**src/rtl/block_pkg.sv**
```systemverilog
// rtl/block_pkg.sv - token encodings, ASCII constants and token lengths for the block stream generator
package block_pkg;

  localparam logic [1:0] TOK_BEGIN = 2'd0;
  localparam logic [1:0] TOK_END   = 2'd1;
  localparam logic [1:0] TOK_SPACE = 2'd2;
  localparam logic [1:0] TOK_CHAR  = 2'd3;

  localparam logic [7:0] ASCII_SPACE = 8'h20;
  localparam logic [7:0] CASE_DELTA  = 8'h20;

  localparam logic [2:0] LEN_BEGIN = 3'd6;
  localparam logic [2:0] LEN_END   = 3'd4;

  typedef enum logic {ST_IDLE, ST_EMIT} state_t;

  // Index of the final character of a token; single-character tokens end at 0.
  function automatic logic [2:0] last_idx(input logic [1:0] t);
    case (t)
      TOK_BEGIN: return LEN_BEGIN - 3'd1;
      TOK_END:   return LEN_END - 3'd1;
      default:   return 3'd0;
    endcase
  endfunction

endpackage

```
**src/rtl/block_char_rom.sv**
```systemverilog
// rtl/block_char_rom.sv - maps a token, character index and case mask to one ASCII byte
module block_char_rom
  import block_pkg::*;
(
  input  logic [1:0] tok_type,
  input  logic [2:0] idx,
  input  logic [4:0] tok_case,
  input  logic [7:0] tok_char,
  output logic [7:0] ch
);

  logic [7:0] base;
  logic       up;

  always_comb begin
    base = ASCII_SPACE;
    up   = 1'b0;
    case (tok_type)
      TOK_BEGIN: begin
        case (idx)
          3'd0: begin base = 8'h62; up = tok_case[0]; end
          3'd1: begin base = 8'h65; up = tok_case[1]; end
          3'd2: begin base = 8'h67; up = tok_case[2]; end
          3'd3: begin base = 8'h69; up = tok_case[3]; end
          3'd4: begin base = 8'h6e; up = tok_case[4]; end
          default: base = ASCII_SPACE;
        endcase
      end
      TOK_END: begin
        case (idx)
          3'd0: begin base = 8'h65; up = tok_case[0]; end
          3'd1: begin base = 8'h6e; up = tok_case[1]; end
          3'd2: begin base = 8'h64; up = tok_case[2]; end
          default: base = ASCII_SPACE;
        endcase
      end
      TOK_SPACE: base = ASCII_SPACE;
      default:   base = tok_char;
    endcase
    ch = up ? (base - CASE_DELTA) : base;
  end

endmodule

```
**src/rtl/block_stream_gen.sv**
```systemverilog
// rtl/block_stream_gen.sv - serialises begin/end/space/char tokens to ASCII and tracks nesting depth
module block_stream_gen
  import block_pkg::*;
#(
  parameter int DEPTH_W = 8
) (
  input  logic               clk,
  input  logic               reset,
  input  logic               tok_valid,
  input  logic [1:0]         tok_type,
  input  logic [4:0]         tok_case,
  input  logic [7:0]         tok_char,
  output logic               tok_ready,
  output logic [7:0]         out,
  output logic               out_valid,
  output logic [DEPTH_W-1:0] depth,
  output logic               underflow,
  output logic               overflow,
  output logic               balanced
);

  localparam logic [DEPTH_W-1:0] DEPTH_MAX = '1;

  state_t     state;
  logic [1:0] l_type;
  logic [4:0] l_case;
  logic [7:0] l_char;
  logic [2:0] idx;

  logic       at_last;
  logic       accept;
  logic [1:0] rom_type;
  logic [2:0] rom_idx;
  logic [4:0] rom_case;
  logic [7:0] rom_char;
  logic [7:0] rom_ch;

  assign at_last   = (state == ST_EMIT) && (idx == last_idx(l_type));
  assign tok_ready = (state == ST_IDLE) || at_last;
  assign accept    = tok_valid && tok_ready;
  assign balanced  = (depth == '0) && !underflow && !overflow;

  // One ROM serves both the first char of a newly accepted token and the next char of the current one.
  always_comb begin
    rom_type = l_type;
    rom_idx  = idx + 3'd1;
    rom_case = l_case;
    rom_char = l_char;
    if (accept) begin
      rom_type = tok_type;
      rom_idx  = 3'd0;
      rom_case = tok_case;
      rom_char = tok_char;
    end
  end

  block_char_rom u_rom (
    .tok_type (rom_type),
    .idx      (rom_idx),
    .tok_case (rom_case),
    .tok_char (rom_char),
    .ch       (rom_ch)
  );

  always_ff @(posedge clk) begin
    if (reset) begin
      state     <= ST_IDLE;
      idx       <= 3'd0;
      l_type    <= TOK_BEGIN;
      l_case    <= 5'd0;
      l_char    <= 8'h00;
      out       <= 8'h00;
      out_valid <= 1'b0;
      depth     <= '0;
      underflow <= 1'b0;
      overflow  <= 1'b0;
    end else begin
      // Depth commits while the trailing space is on the wire, matching the checker's view.
      if (at_last) begin
        if (l_type == TOK_BEGIN) begin
          if (depth == DEPTH_MAX) overflow <= 1'b1;
          else                    depth    <= depth + 1'b1;
        end else if (l_type == TOK_END) begin
          if (depth == '0) underflow <= 1'b1;
          else             depth     <= depth - 1'b1;
        end
      end

      if (accept) begin
        state     <= ST_EMIT;
        idx       <= 3'd0;
        l_type    <= tok_type;
        l_case    <= tok_case;
        l_char    <= tok_char;
        out       <= rom_ch;
        out_valid <= 1'b1;
      end else if (at_last) begin
        state     <= ST_IDLE;
        out       <= 8'h00;
        out_valid <= 1'b0;
      end else if (state == ST_EMIT) begin
        idx <= idx + 3'd1;
        out <= rom_ch;
      end
    end
  end

endmodule

```
**config.mk**
```make
export PLATFORM = ihp-sg13g2
export DESIGN_NAME = block_stream_gen
export DESIGN_NICKNAME = d
export VERILOG_FILES = /design/src/rtl/block_pkg.sv /design/src/rtl/block_char_rom.sv /design/src/rtl/block_stream_gen.sv
export SDC_FILE = /design/constraint.sdc
export NUM_CORES = 1
export LEC_CHECK = 0
export ABC_AREA = 1
export BUFFER_PORTS_ARGS = -buffer_cell sg13g2_buf_2
export CAP_MARGIN = 20
export CORE_UTILIZATION = 36
export DETAILED_ROUTE_END_ITERATION = 6
export GPL_TIMING_DRIVEN = 0
export PLACE_DENSITY = 0.61
export SLEW_MARGIN = 40
export SYNTH_ARGS = -nofsm -noshare
export SYNTH_HDL_FRONTEND = slang
export SYNTH_SLANG_ARGS = --single-unit
```
**constraint.sdc**
```tcl
create_clock -name clk -period 1.3 [get_ports clk]
set_input_delay 0 -clock clk [delete_from_list [all_inputs] [get_ports clk]]
set_output_delay 0 -clock clk [all_outputs]
set_load 0.005 [all_outputs]
```
==> results of run 1 <==
-- per-stage QoR --
stage	hold slack, ns	TNS (ns)	cells
3_3_place_gp	0.1715	-4.227	384
4_1_cts	0.003005	-1.004	445
2_1_floorplan	0.05272	-0.1120	346
6_report	0.01428	-1.336	454
5_1_grt	0.001175	-4.202	454
3_5_place_dp	0.1705	-12.58	395
-- sequential cells by signal, summed over array words and instances, names as in the netlist --
name / cells
l_char: 8
state: 1
overflow: 1
idx: 3
out: 8
depth: 8
l_type: 2
l_case: 5
underflow: 1
-- layout make-up --
type	instances	area (µm²)	share of cell area, %
plain buffers	8	152.4	2.633
flip-flops and latches	37	1823	31.50
clock buffers	13	159.7	2.759
multi-input cells	224	2125	36.71
tie cells	37	268.5	4.639
repair buffers	94	1014	17.52
clock inverters	3	16.33	0.2821
inverters	38	228.6	3.950
-- timing repair --
| item | in CTS | in global routing |
|---|---|---|
| endpoints found under the hold margin | 4 | 0 |
| setup buffers | 36 | 13 |
| resized for setup | 70 | 26 |
| pin swaps | 28 | 9 |
| endpoints found under the setup margin | 36 | 29 |
| hold buffers | 2 | 0 |
| cloned | 0 | 0 |
-- worst max-delay path: cells and delay by family, from the launching register on --
| kind | cells | cell delay [ns] |
|---|---|---|
| xor gates and xnor gates | 1 | 0.10 |
| buffers and inverters | 3 | 0.26 |
| DFF | 1 | 0.23 |
| and+or+nand+nor | 11 | 0.73 |
-- power by group through the flow --
stage / registers, µW / clock network [µW] / logic [µW]
floorplan: 1660 / 0 / 246
global placement: 1660 / 0 / 351
detailed placement: 1660 / 0 / 363
CTS: 1640 / 603 / 495
global route: 1650 / 653 / 593
finish: 1640 / 579 / 535
-- placed cells by master (no fill, tap or decap) --
| cell | count |
|---|---|
| sg13g2_nor2_1 | 35 |
| sg13g2_nor3_2 | 1 |
| sg13g2_buf_8 | 8 |
| sg13g2_nand4_1 | 4 |
| sg13g2_nor4_2 | 1 |
| sg13g2_buf_2 | 44 |
| sg13g2_nor2_2 | 22 |
| sg13g2_and2_1 | 6 |
| sg13g2_a21oi_2 | 2 |
| sg13g2_inv_8 | 1 |
| sg13g2_o21ai_1 | 21 |
| sg13g2_dlygate4sd3_1 | 2 |
| sg13g2_inv_1 | 37 |
| sg13g2_xor2_1 | 3 |
| sg13g2_dfrbpq_1 | 31 |
| sg13g2_nand2_2 | 23 |
| sg13g2_dfrbpq_2 | 6 |
| sg13g2_xnor2_1 | 10 |
| sg13g2_buf_16 | 5 |
| sg13g2_mux2_1 | 2 |
| sg13g2_buf_4 | 10 |
| sg13g2_inv_4 | 1 |
| sg13g2_inv_2 | 2 |
| sg13g2_tiehi | 37 |
| sg13g2_nand2b_1 | 7 |
| sg13g2_nand2_1 | 37 |
| sg13g2_nor2b_2 | 3 |
| sg13g2_a21oi_1 | 14 |
| sg13g2_buf_1 | 46 |
| sg13g2_nand3_1 | 24 |
| sg13g2_nor3_1 | 5 |
| sg13g2_nor2b_1 | 2 |
| sg13g2_a22oi_1 | 2 |
-- metal layers --
layer   wire, µm  vias up  share of wire (%)  track usage [%]
Metal1         -     1261                  -                -
Metal2      4916      948                 54            16.90
Metal3      3659       76                 40            9.886
Metal4       525        2                5.7           0.3022
Metal5        32        -               0.35                0
-- kinds of logic (layout without fill, tap and decap cells) --
logic type,after synthesis,count (layout),synth area share (%)
flip-flops,37,37,44.34
buffers and inverters,48,156,7.768
AO/OA/AOI/OAI,39,39,8.742
multiplexers,2,2,0.8877
other,1,37,0.1775
AND/OR/NAND/NOR,170,170,33.47
XOR/XNOR,13,13,4.616
-- final timing paths --
kind	slack [ns]	end	cells after the start	startpoint
min reg2reg	0.30	overflow	2	overflow
min	0.01	l_char[7]	3	tok_char[7]
max	-0.15	out[5]	15	l_type[1]
max reg2reg	-0.15	out[5]	15	l_type[1]
==> metrics list, run 1 <==
* Run status: finished, violations left
- Failing checks: setup timing
* CP most frequent cell: sg13g2_nand2_2
- Buffers inserted during clock tree synthesis total 9.
- The total count of max-transition violations in the final report came to 0.
* Unrepaired setup endpoints after global routing: true
- Number of tap cells inserted: 0
- In this run the static leakage power is 0.3436 µW.
- Max-fanout violation count: 0
- Setup-violating endpoint count in the final report: 16
* Arrival time of data at the critical path endpoint: 1.56 ns
* Clock tree from TritonCTS: done
- Total Power: 2758 µW
- Buffer cell driving the clock tree root: sg13g2_buf_4
- Detailed Routing Iterations Pass 1: 5
* Total half-perimeter wirelength after legalization and detailed placement: 6510 µm
- The average instance in the mapped netlist occupies 13.19 µm².
- Boundary pin count: 39
* Chip width: 141.6 µm
- Count of routing violations after the opening detailed-route iteration: 182
- Final critical-path setup slack: -0.1493 ns
- Clock latency on the worst-skew pair: 0.23 ns
- Fraction of power spent switching nets: 21.11%
- For this run, the number of Yosys warnings is 1.
- After routing the design area is 5788 µm².
- Power Internal: 2176 µW
- After synthesis, the most frequently instantiated cells are sg13g2_nand2_1 (56), sg13g2_nor2_1 (56), sg13g2_inv_1 (38), sg13g2_dfrbpq_1 (37), sg13g2_nand3_1 (24).
- Of the cells placed in the final design, the portion with a size suffix greater than 1 is 28.41%.
- Portion of the post-synthesis area used by sequential elements: 44.34%
- Once layout is complete, the utilization of the core stands at 53.46%.
* Net load switching power: 582.2 µW
* Overall fraction of global-route tracks in use: 6.561%
- Effective utilization at floorplan: 37.76%
* Worst-case clock skew: 0.006949 ns
* Worst Setup Start Kind: register
* Longest individual stage delay on the worst path: 0.23 ns
* Worst Setup Slack post-DPL: -0.6485 ns
- Combinational logic burns 19.4% of the power.
* Core Footprint: 10830 µm²
- Slew at the pin closest to its max-slew limit: 0.2652 ns
* Worst setup EP type: register
- The critical path is of the register to register type.
- Number of global-route vias before repair: 2312
- For this run, the post-layout net count is 467.
* Final hold violation count: 0
* Top area cells in the synthesized netlist: sg13g2_dfrbpq_1 (44%), sg13g2_nand2_1 (9.9%), sg13g2_nor2_1 (9.9%), sg13g2_nand3_1 (5.3%), sg13g2_inv_1 (5.1%)
- Normalized max-slew margin: 89.42%
- The top cell type by area accounts for 44.34% of the synthesized area.
- At the end of routability-driven placement, the weighted congestion stood at 0.4763.
* Clk slew on worst S/H paths: 0.04 ns
* Most instantiated flip-flop cell in the synthesis netlist: sg13g2_dfrbpq_1
* CTS Sinks: 37
- For the worst setup path, the data required time is 1.41 ns.
- Synthesis produced 310 cells.
* Total congestion overflow after global routing: 0
- 0 antenna diodes ended up in the layout.
- Number of antenna violations at the first check in global routing: 0
- Buffers placed on the I/O ports in this run total 38.
- Entering global routing, the biggest net connects 9 pins.
* Site Rows: 27
- In this run the cell area measured after placement is 4786 µm².
* First-pass GRT wire length: 14580 µm
- Final Critical Period: 1.449 ns
- Cell with the largest stage delay on the worst path: sg13g2_dfrbpq_2
- The filler cells instantiated in the layout total 648.
* Detailed-route vias per instance: 5.037
* Distinct cell type count after synthesis: 23
* Biggest area consumer among synthesized cells: sg13g2_dfrbpq_1
* Die Outline Area: 20040 µm²
- In this run the power density over the cells is 476.6 nW/µm².
- Maximum net fanout on the critical path: 5
* Routed length per placed instance: 20.12 µm
* Synth Register Bits: 37
* Worst IR drop on VDD: 4.590 mV
- Sequential cells burn 59.6% of the power.
- The detail route stage leaves a number of antenna-violating nets equal to 0.
- Highest Clock Rate: 0.6900 GHz
- Crit path cell chain: nor2_2, xnor2_1, nand3_1, nand2_2, nand2_2, buf_8, buf_8, nand2_1, nand2_2, buf_1, nand3_1, nand2_1, nor2_1, nand2_2, nand2_1
- After synthesis the cells add up to 4088 µm².
- The share of total power dissipated in the clock network is 21.0%.
* Worst-case clock buffer depth: 2
- Total number of vias: 2287
* Die span in y: 141.6 µm
* Type of the most critical hold path: primary input to register
- The H-tree was split into 3 levels.
- Number of maximum-capacitance constraint violations: 0
- Summed over all layers, the routed wires come to 9133 µm.
- Area added between synthesis and finish: 41.59%
* Share of the clock period used by the worst path after layout: 111.5%
- In the routed design, unresolved DRC markers number 0.
Power figures use the tool's default switching activity.
==> inputs of run 2 (changes only) <==
- RECOVER_POWER: unset -> 25
==> metrics list, run 2 (synthesis results as in run 1) <==
* Run status: finished, violations left (unchanged)
- Failing checks: setup timing (unchanged)
- Final wirelength: 9113 µm (was 9133 µm)
- The Metal2 usage was 16.90% (unchanged).
- The number of cells traversed by the worst register-to-register path is 15 (unchanged).
- The clock sink total was 37 (unchanged).
* Weighted congestion at the end of routability-driven global placement: 0.4763 (unchanged)
- Detailed-route vias per instance: 5.046 (was 5.037)
- Crit path cell chain: nor2_2, xnor2_1, nand3_1, nand2_2, nand2_2, buf_8, buf_8, nand2_1, nand2_2, buf_1, nand3_1, nand2_1, nor2_1, nand2_2, nand2_1 (unchanged)
* Setup-violating endpoint count in the final report: 16 (unchanged)
- The most common library cell in the layout ignoring fill and taps was sg13g2_buf_1 (unchanged).
- The die footprint came to 20040 µm² (unchanged).
* First-pass GRT wire length: 14580 µm (unchanged)
- The core region area was 10830 µm² (unchanged).
* Multi-input logic area: 2125 µm² (unchanged)
* Type of the most critical hold path: primary input to register (unchanged)
- The routed via count is 2291 (was 2287).
- Routed length per placed instance: 20.07 µm (was 20.12 µm)
- Share of the clock period used by the worst path after layout: 111.6% (was 111.5%)
- Slew at the pin closest to its max-slew limit: 0.2649 ns (was 0.2652 ns)
- Metal4 demand-to-capacity share in global routing: 0.3022% (unchanged)
* Unrepaired setup endpoints after global routing: true (unchanged)
- The delay contributed by the slowest stage of the critical path is 0.23 ns (about the same).
- The area growth from synthesis to layout is 41.28% (was 41.59%).
* Worst setup EP type: register (unchanged)
* GR Metal3 Demand/Resource: 9.886% (unchanged)
- The number of cells traversed by the worst hold path was 3 (unchanged).
- The final worst setup slack is -0.1508 ns (was -0.1493 ns).
- Cell with the largest stage delay on the worst path: sg13g2_dfrbpq_2 (unchanged)
- Area taken by flip-flops and latches: 1823 µm² (unchanged)
* Nets@finish: 467 (unchanged)
- The maximum operating frequency was 0.6893 GHz (was 0.6900 GHz).
- The number of filler instances in the final layout is 647 (was 648).
- The buffer depth of the longest clock path came to 2 (unchanged).
* Final hold violation count: 0 (unchanged)
- CP most frequent cell: sg13g2_nand2_2 (unchanged)
- Number of antenna violations at the first check in global routing: 0 (unchanged)
- The maximum fanout along the worst path is 5 (unchanged).
* Setup TNS: -1.342 ns (was -1.336 ns)
* Power per cell area: 477.2 nW/µm² (was 476.6 nW/µm²)
- Largest registers: depth: 8 flops, l_char: 8 flops, out: 8 flops (unchanged)
* Stages on the worst setup path: 15 (unchanged)
* Worst IR drop on VDD: 3.686 mV (was 4.590 mV)
- Number of diodes: 0 (unchanged)
* Chip width: 141.6 µm (unchanged)
- Largest net degree at the start of global routing: 9 (unchanged)
- Ratio of cells with drive above 1 in the final layout: 26.87% (was 28.41%)
* Count of routing violations after the opening detailed-route iteration: 161 (was 182)
- The overall routing resource usage is 6.561% (unchanged).
- The count of H-tree levels built during CTS came to 3 (unchanged).
- The number of maximum-capacitance constraint violations was 0 (unchanged).
- The CTS tree was done (unchanged).
- Normalized max-slew margin: 89.44% (was 89.42%)
* Worst-case clock skew: 0.007353 ns (was 0.006949 ns)
- Number of global-route vias before repair: 2312 (unchanged)
* Clk slew on worst S/H paths: 0.04 ns (about the same)
- Number of design rule violations left after detail routing: 0 (unchanged)
- The count of inserted tapcells came to 0 (unchanged).
- Boundary pin count: 39 (unchanged)
* Post-DRT Antenna Nets: 0 (unchanged)
- Worst setup path class: register to register (unchanged)
- Buffers & Inverters on Critical Path: 3 (unchanged)
- Final Critical Period: 1.451 ns (was 1.449 ns)
- The iteration count of the initial detailed-routing pass was 4 (was 5).
- The launching element type of the critical path is a register (unchanged).
* Most frequent cells in the layout: sg13g2_buf_1 (53), sg13g2_nand2_1 (37), sg13g2_inv_1 (37), sg13g2_buf_2 (37), sg13g2_tiehi (37) (was sg13g2_buf_1 (46), sg13g2_buf_2 (44), sg13g2_nand2_1 (37), sg13g2_inv_1 (37), sg13g2_tiehi (37))
- The total count of max-transition violations in the final report is 0 (unchanged).
- The number of input and output port buffers inserted is 38 (unchanged).
* Total congestion overflow after global routing: 0 (unchanged)
- Number of buffers inserted during clock tree synthesis: 9 (unchanged)
* Site Rows: 27 (unchanged)
- The total leakage power was 0.3442 µW (was 0.3436 µW).
- The kind of cell with the highest combined delay on the critical path was simple AND/OR/NAND/NOR gates (unchanged).
- The buffer cell driving the clock tree root is sg13g2_buf_4 (unchanged).
- The height of the die is 141.6 µm (unchanged).
- Arrival time of data at the critical path endpoint: 1.56 ns (about the same)
- Placed cells: 395 (unchanged)
- Clock latency on the worst-skew pair: 0.23 ns (about the same)
- The max-fanout violation count is 0 (unchanged).
* Share of the core filled with cells in the final layout: 53.34% (was 53.46%)
- Data required time at the worst endpoint: 1.41 ns (about the same)
- Effective utilization at floorplan: 37.76% (unchanged)
- Total half-perimeter wirelength after legalization and detailed placement: 6510 µm (unchanged)
* Count of non-filler cells in the finished layout: 454 (unchanged)
* Global route hottest layer: Metal2 (unchanged)
run 2: cell count changes in the layout (fill, tap and decap cells not counted):
cell / previous run / this run
sg13g2_buf_2: 44 / 37
sg13g2_buf_1: 46 / 53
run 2: timing repair:
item	in CTS	in global routing
hold endpoints to repair	4	0
setup buffers	36	13
gates resized for setup	70	26
endpoints found under the setup margin	36	29
gates cloned	0	0
pin swaps	28	9
hold buffers	2	0
run 2: through the flow:
| stage | worst slack (ns) | cell area, µm² | hold slack, ns | total power (µW) |
|---|---|---|---|---|
| 2_1_floorplan | -0.02537 | 4362 | 0.05272 | 1903 |
| 3_3_place_gp | -0.3018 | 4707 | 0.1715 | 2013 |
| 3_5_place_dp | -0.6485 | 4786 | 0.1705 | 2026 |
| 4_1_cts | -0.1299 | 5614 | 0.003005 | 2742 |
| 5_1_grt | -0.2728 | 5775 | 0.001175 | 2891 |
| 6_report | -0.1508 | 5775 | 0.01360 | 2756 |
run 2: layer usage:
metal	vias to the layer above	wire, µm
Metal1	1262	-
Metal2	947	4894
Metal3	80	3700
Metal4	2	511
Metal5	-	7
run 2: final timing paths:
path / from / end / slack, ns
max: l_type[1] / out[5] / -0.15
min: tok_char[7] / l_char[7] / 0.01
max reg2reg: l_type[1] / out[5] / -0.15
min reg2reg: out[4] / out[4] / 0.30
run 2: layout make-up:
cell class / instances / share of cell area [%]
timing repair buffer: 94 / 17.34
inverter: 38 / 3.959
buffer: 8 / 2.639
clock buffer: 13 / 2.765
multi-input combinational: 224 / 36.79
sequential: 37 / 31.57
tie: 37 / 4.650
clock inverter: 3 / 0.2828
run 2: worst register-to-register path, stage by stage, from the launching register on:
cell and delay (ns):
sg13g2_dfrbpq_2 0.23, sg13g2_nor2_2 0.07, sg13g2_xnor2_1 0.10, sg13g2_nand3_1 0.11, sg13g2_nand2_2 0.08, sg13g2_nand2_2 0.09
sg13g2_buf_8 0.11, sg13g2_buf_8 0.07, sg13g2_nand2_1 0.04, sg13g2_nand2_2 0.07, sg13g2_buf_1 0.08, sg13g2_nand3_1 0.04
sg13g2_nand2_1 0.05, sg13g2_nor2_1 0.08, sg13g2_nand2_2 0.07, sg13g2_nand2_1 0.03
run 2: where the power goes:
group | switching (µW) | internal (µW) | total [µW]
Combinational | 274 | 258 | 533
Sequential | 24.5 | 1620 | 1640
Clock | 284 | 295 | 580
Total | 583 | 2170 | 2760
==> inputs of run 3 (changes only) <==
- REMOVE_ABC_BUFFERS: unset -> 1
==> metrics list, run 3 (synthesis results as in run 1) <==
* Detailed Routing Iterations Pass 1: 4 (unchanged)
- Setup-violating endpoint count in the final report: 23 (was 16)
- Power per cell area: 488.0 nW/µm² (was 477.2 nW/µm²)
* Die Outline Area: 20040 µm² (unchanged)
- Boundary pin count: 39 (unchanged)
- The clock latency reported for the late side of the worst-skew pair is 0.23 ns (about the same).
- The shortest period the worst path allows is 1.570 ns (was 1.451 ns).
- Most frequent cells in the layout: sg13g2_nand2_1 (43), sg13g2_inv_1 (41), sg13g2_nor2_1 (41), sg13g2_buf_2 (40), sg13g2_tiehi (37) (was sg13g2_buf_1 (53), sg13g2_nand2_1 (37), sg13g2_inv_1 (37), sg13g2_buf_2 (37), sg13g2_tiehi (37)).
- The most numerous cell on the critical path was sg13g2_nand2_2 (unchanged).
* Clk slew on worst S/H paths: 0.04 ns (about the same)
* Die span in y: 141.6 µm (unchanged)
* Worst-case clock skew: 0.005835 ns (was 0.007353 ns)
- The total leakage power came to 0.3622 µW (was 0.3442 µW).
- The total count of max-transition violations in the final report was 0 (unchanged).
* Worst Setup Start Kind: register (unchanged)
- Number of tap cells inserted: 0 (unchanged)
- Longest individual stage delay on the worst path: 0.21 ns (was 0.23 ns)
- Worst setup path class: register to register (unchanged)
* Worst-case clock buffer depth: 2 (unchanged)
- The number of global-route vias before repair came to 2244 (was 2312).
* Number of maximum-capacitance constraint violations: 0 (unchanged)
- Nets@finish: 453 (was 467)
* Total number of vias: 2204 (was 2291)
* Metal4 WL post-DR: 191 µm (was 511 µm)
- The count of H-tree levels built during CTS came to 3 (unchanged).
* Maximum net fanout on the critical path: 6 (was 5)
* Final hold violation count: 0 (unchanged)
- The total design power was 2630 µW (was 2756 µW).
- The most common library cell in the layout ignoring fill and taps is sg13g2_nand2_1 (was sg13g2_buf_1).
- The critical-path cell with the highest stage delay was sg13g2_dfrbpq_2 (unchanged).
- The global-route congestion overflow total came to 0 (unchanged).
* Area added between synthesis and finish: 31.82% (was 41.28%)
- Routed length on Metal2: 4914 µm (was 4894 µm)
- Detailed-route vias per instance: 5.055 (was 5.046)
* Largest registers: depth: 8 flops, l_char: 8 flops, out: 8 flops (unchanged)
- Unrepaired setup endpoints after global routing: true (unchanged).
- The fraction of final layout cells sized beyond drive strength 1 came to 22.71% (was 26.87%).
* Arrival time of data at the critical path endpoint: 1.67 ns (was 1.56 ns)
* Count of non-filler cells in the finished layout: 436 (was 454)
- The summed negative setup slack over all endpoints is -2.951 ns (was -1.342 ns).
- Number of buffers inserted during clock tree synthesis: 9 (unchanged)
- The number of antenna violations at the first check in global routing came to 0 (unchanged).
* Routed length per placed instance: 19.44 µm (was 20.07 µm)
- The total Metal3 wirelength after detailed routing came to 3372 µm (was 3700 µm).
- Normalized max-slew margin: 88.63% (was 89.44%)
* First-pass GRT wire length: 13720 µm (was 14580 µm)
- The total length of routed wires is 8478 µm (was 9113 µm).
- Largest net degree at the start of global routing: 9 (unchanged)
- Share of the clock period used by the worst path after layout: 120.8% (was 111.6%)
* Data required time at the worst endpoint: 1.40 ns (was 1.41 ns)
- The CTS tree was done (unchanged).
- Total of buffers placed on input and output ports: 38 (unchanged)
- Count of routing violations after the opening detailed-route iteration: 175 (was 161)
- The clock sink total is 37 (unchanged).
* Worst setup EP type: register (unchanged)
- Buffer cell driving the clock tree root: sg13g2_buf_4 (unchanged)
* Run status: finished, violations left (unchanged)
- Max-fanout violation count: 0 (unchanged)
* Final critical-path setup slack: -0.2701 ns (was -0.1508 ns)
* Highest Clock Rate: 0.6369 GHz (was 0.6893 GHz)
- Post-DRT Antenna Nets: 0 (unchanged)
* Worst IR drop on VDD: 5.202 mV (was 3.686 mV)
- Total half-perimeter wirelength after legalization and detailed placement: 6326 µm (was 6510 µm)
* Number of design rule violations left after detail routing: 0 (unchanged)
- The core region area is 10830 µm² (unchanged).
- The transition at the pin with the smallest max-transition slack is 0.2852 ns (was 0.2649 ns).
- Type of the most critical hold path: primary input to register (unchanged)
- Site Rows: 27 (unchanged)
* Weighted congestion at the end of routability-driven global placement: 0.4710 (was 0.4763)
- The total inserted antenna cells is 0 (unchanged).
- Effective utilization at floorplan: 37.76% (unchanged)
- The count of placed standard cells including taps was 394 (was 395).
* Crit path cell chain: buf_8, xnor2_1, nor2b_1, nand3_1, nand2_2, buf_8, nand2_2, buf_8, nand2_2, nand2_2, nor2_2, nand3_1, nand2_1, nor2b_1, nor2_1 (was nor2_2, xnor2_1, nand3_1, nand2_2, nand2_2, buf_8, buf_8, nand2_1, nand2_2, buf_1, nand3_1, nand2_1, nor2_1, nand2_2, nand2_1)
* Failing checks: setup timing (unchanged)
* Chip width: 141.6 µm (unchanged)
- Overall fraction of global-route tracks in use: 6.089% (was 6.561%)
## run 3: cell count changes in the layout (fill, tap and decap cells not counted), moves of 4 or more
cell / change
sg13g2_buf_1: -18
sg13g2_nand2_1: +6
sg13g2_nand2_2: -6
sg13g2_nor2_1: +6
sg13g2_nor2_2: -6
sg13g2_buf_16: -5
sg13g2_dfrbpq_1: +4
sg13g2_dfrbpq_2: -4
sg13g2_inv_1: +4
## run 3: per-layer routing
| metal | track usage (%) | part of all wire, % | vias up |
|---|---|---|---|
| Metal1 | - | - | 1220 |
| Metal2 | 16.27 | 58 | 942 |
| Metal3 | 8.940 | 40 | 42 |
| Metal4 | 0 | 2.3 | 0 |
| Metal5 | 0 | 0 | - |
## run 3: final timing paths
path / startpoint / end / slack (ns) / cells after the start
worst max-delay path: l_type[1] / out[1] / -0.27 / 15
worst min-delay path: tok_char[3] / l_char[3] / 0.02 / 3
worst max register to register: l_type[1] / out[1] / -0.27 / 15
worst min register to register: out[5] / out[5] / 0.30 / 2
## run 3: worst max-delay path: cells and delay by family (launching register included)
family / cells / cell delay (ns)
DFF: 1 / 0.21
xor gates and xnor gates: 1 / 0.09
buffers and inverters: 3 / 0.28
and+or+nand+nor: 11 / 0.85
## run 3: layout make-up
type | instances | area (µm²)
Inverter | 38 | 206.8
Sequential cell | 37 | 1816
Tie cell | 37 | 268.5
Clock inverter | 3 | 16.33
Fill cell | 675 | 5438
Clock buffer | 9 | 130.6
Multi-Input combinational cell | 224 | 2068
Timing Repair Buffer | 88 | 881.8
## run 3: report_power, final
| part | internal [µW] | total [µW] | switching, µW |
|---|---|---|---|
| Sequential | 1620 | 1640 | 24.8 |
| Clock | 260 | 534 | 273 |
| Combinational | 205 | 452 | 248 |
| Total | 2080 | 2630 | 546 |
## run 3: repair_timing
item	CTS	global route
hold buffers	2	0
cloned	0	0
pin swaps	10	18
gates resized for setup	47	21
endpoints found under the hold margin	2	0
setup endpoints to repair	36	34
setup buffers	28	8
## run 3: metrics by stage
stage | worst slack [ns] | hold slack (ns) | util (%) | cell area (µm²)
6_report | -0.2701 | 0.02310 | 49.77 | 5389
5_1_grt | -0.3760 | 0.02424 | 49.77 | 5389
4_1_cts | -0.2731 | 0.01867 | 49.09 | 5314
3_5_place_dp | -0.7592 | 0.1722 | 43.67 | 4728
3_3_place_gp | -0.8780 | 0.1753 | 42.33 | 4583
2_1_floorplan | -0.4015 | 0.05272 | - | 4238
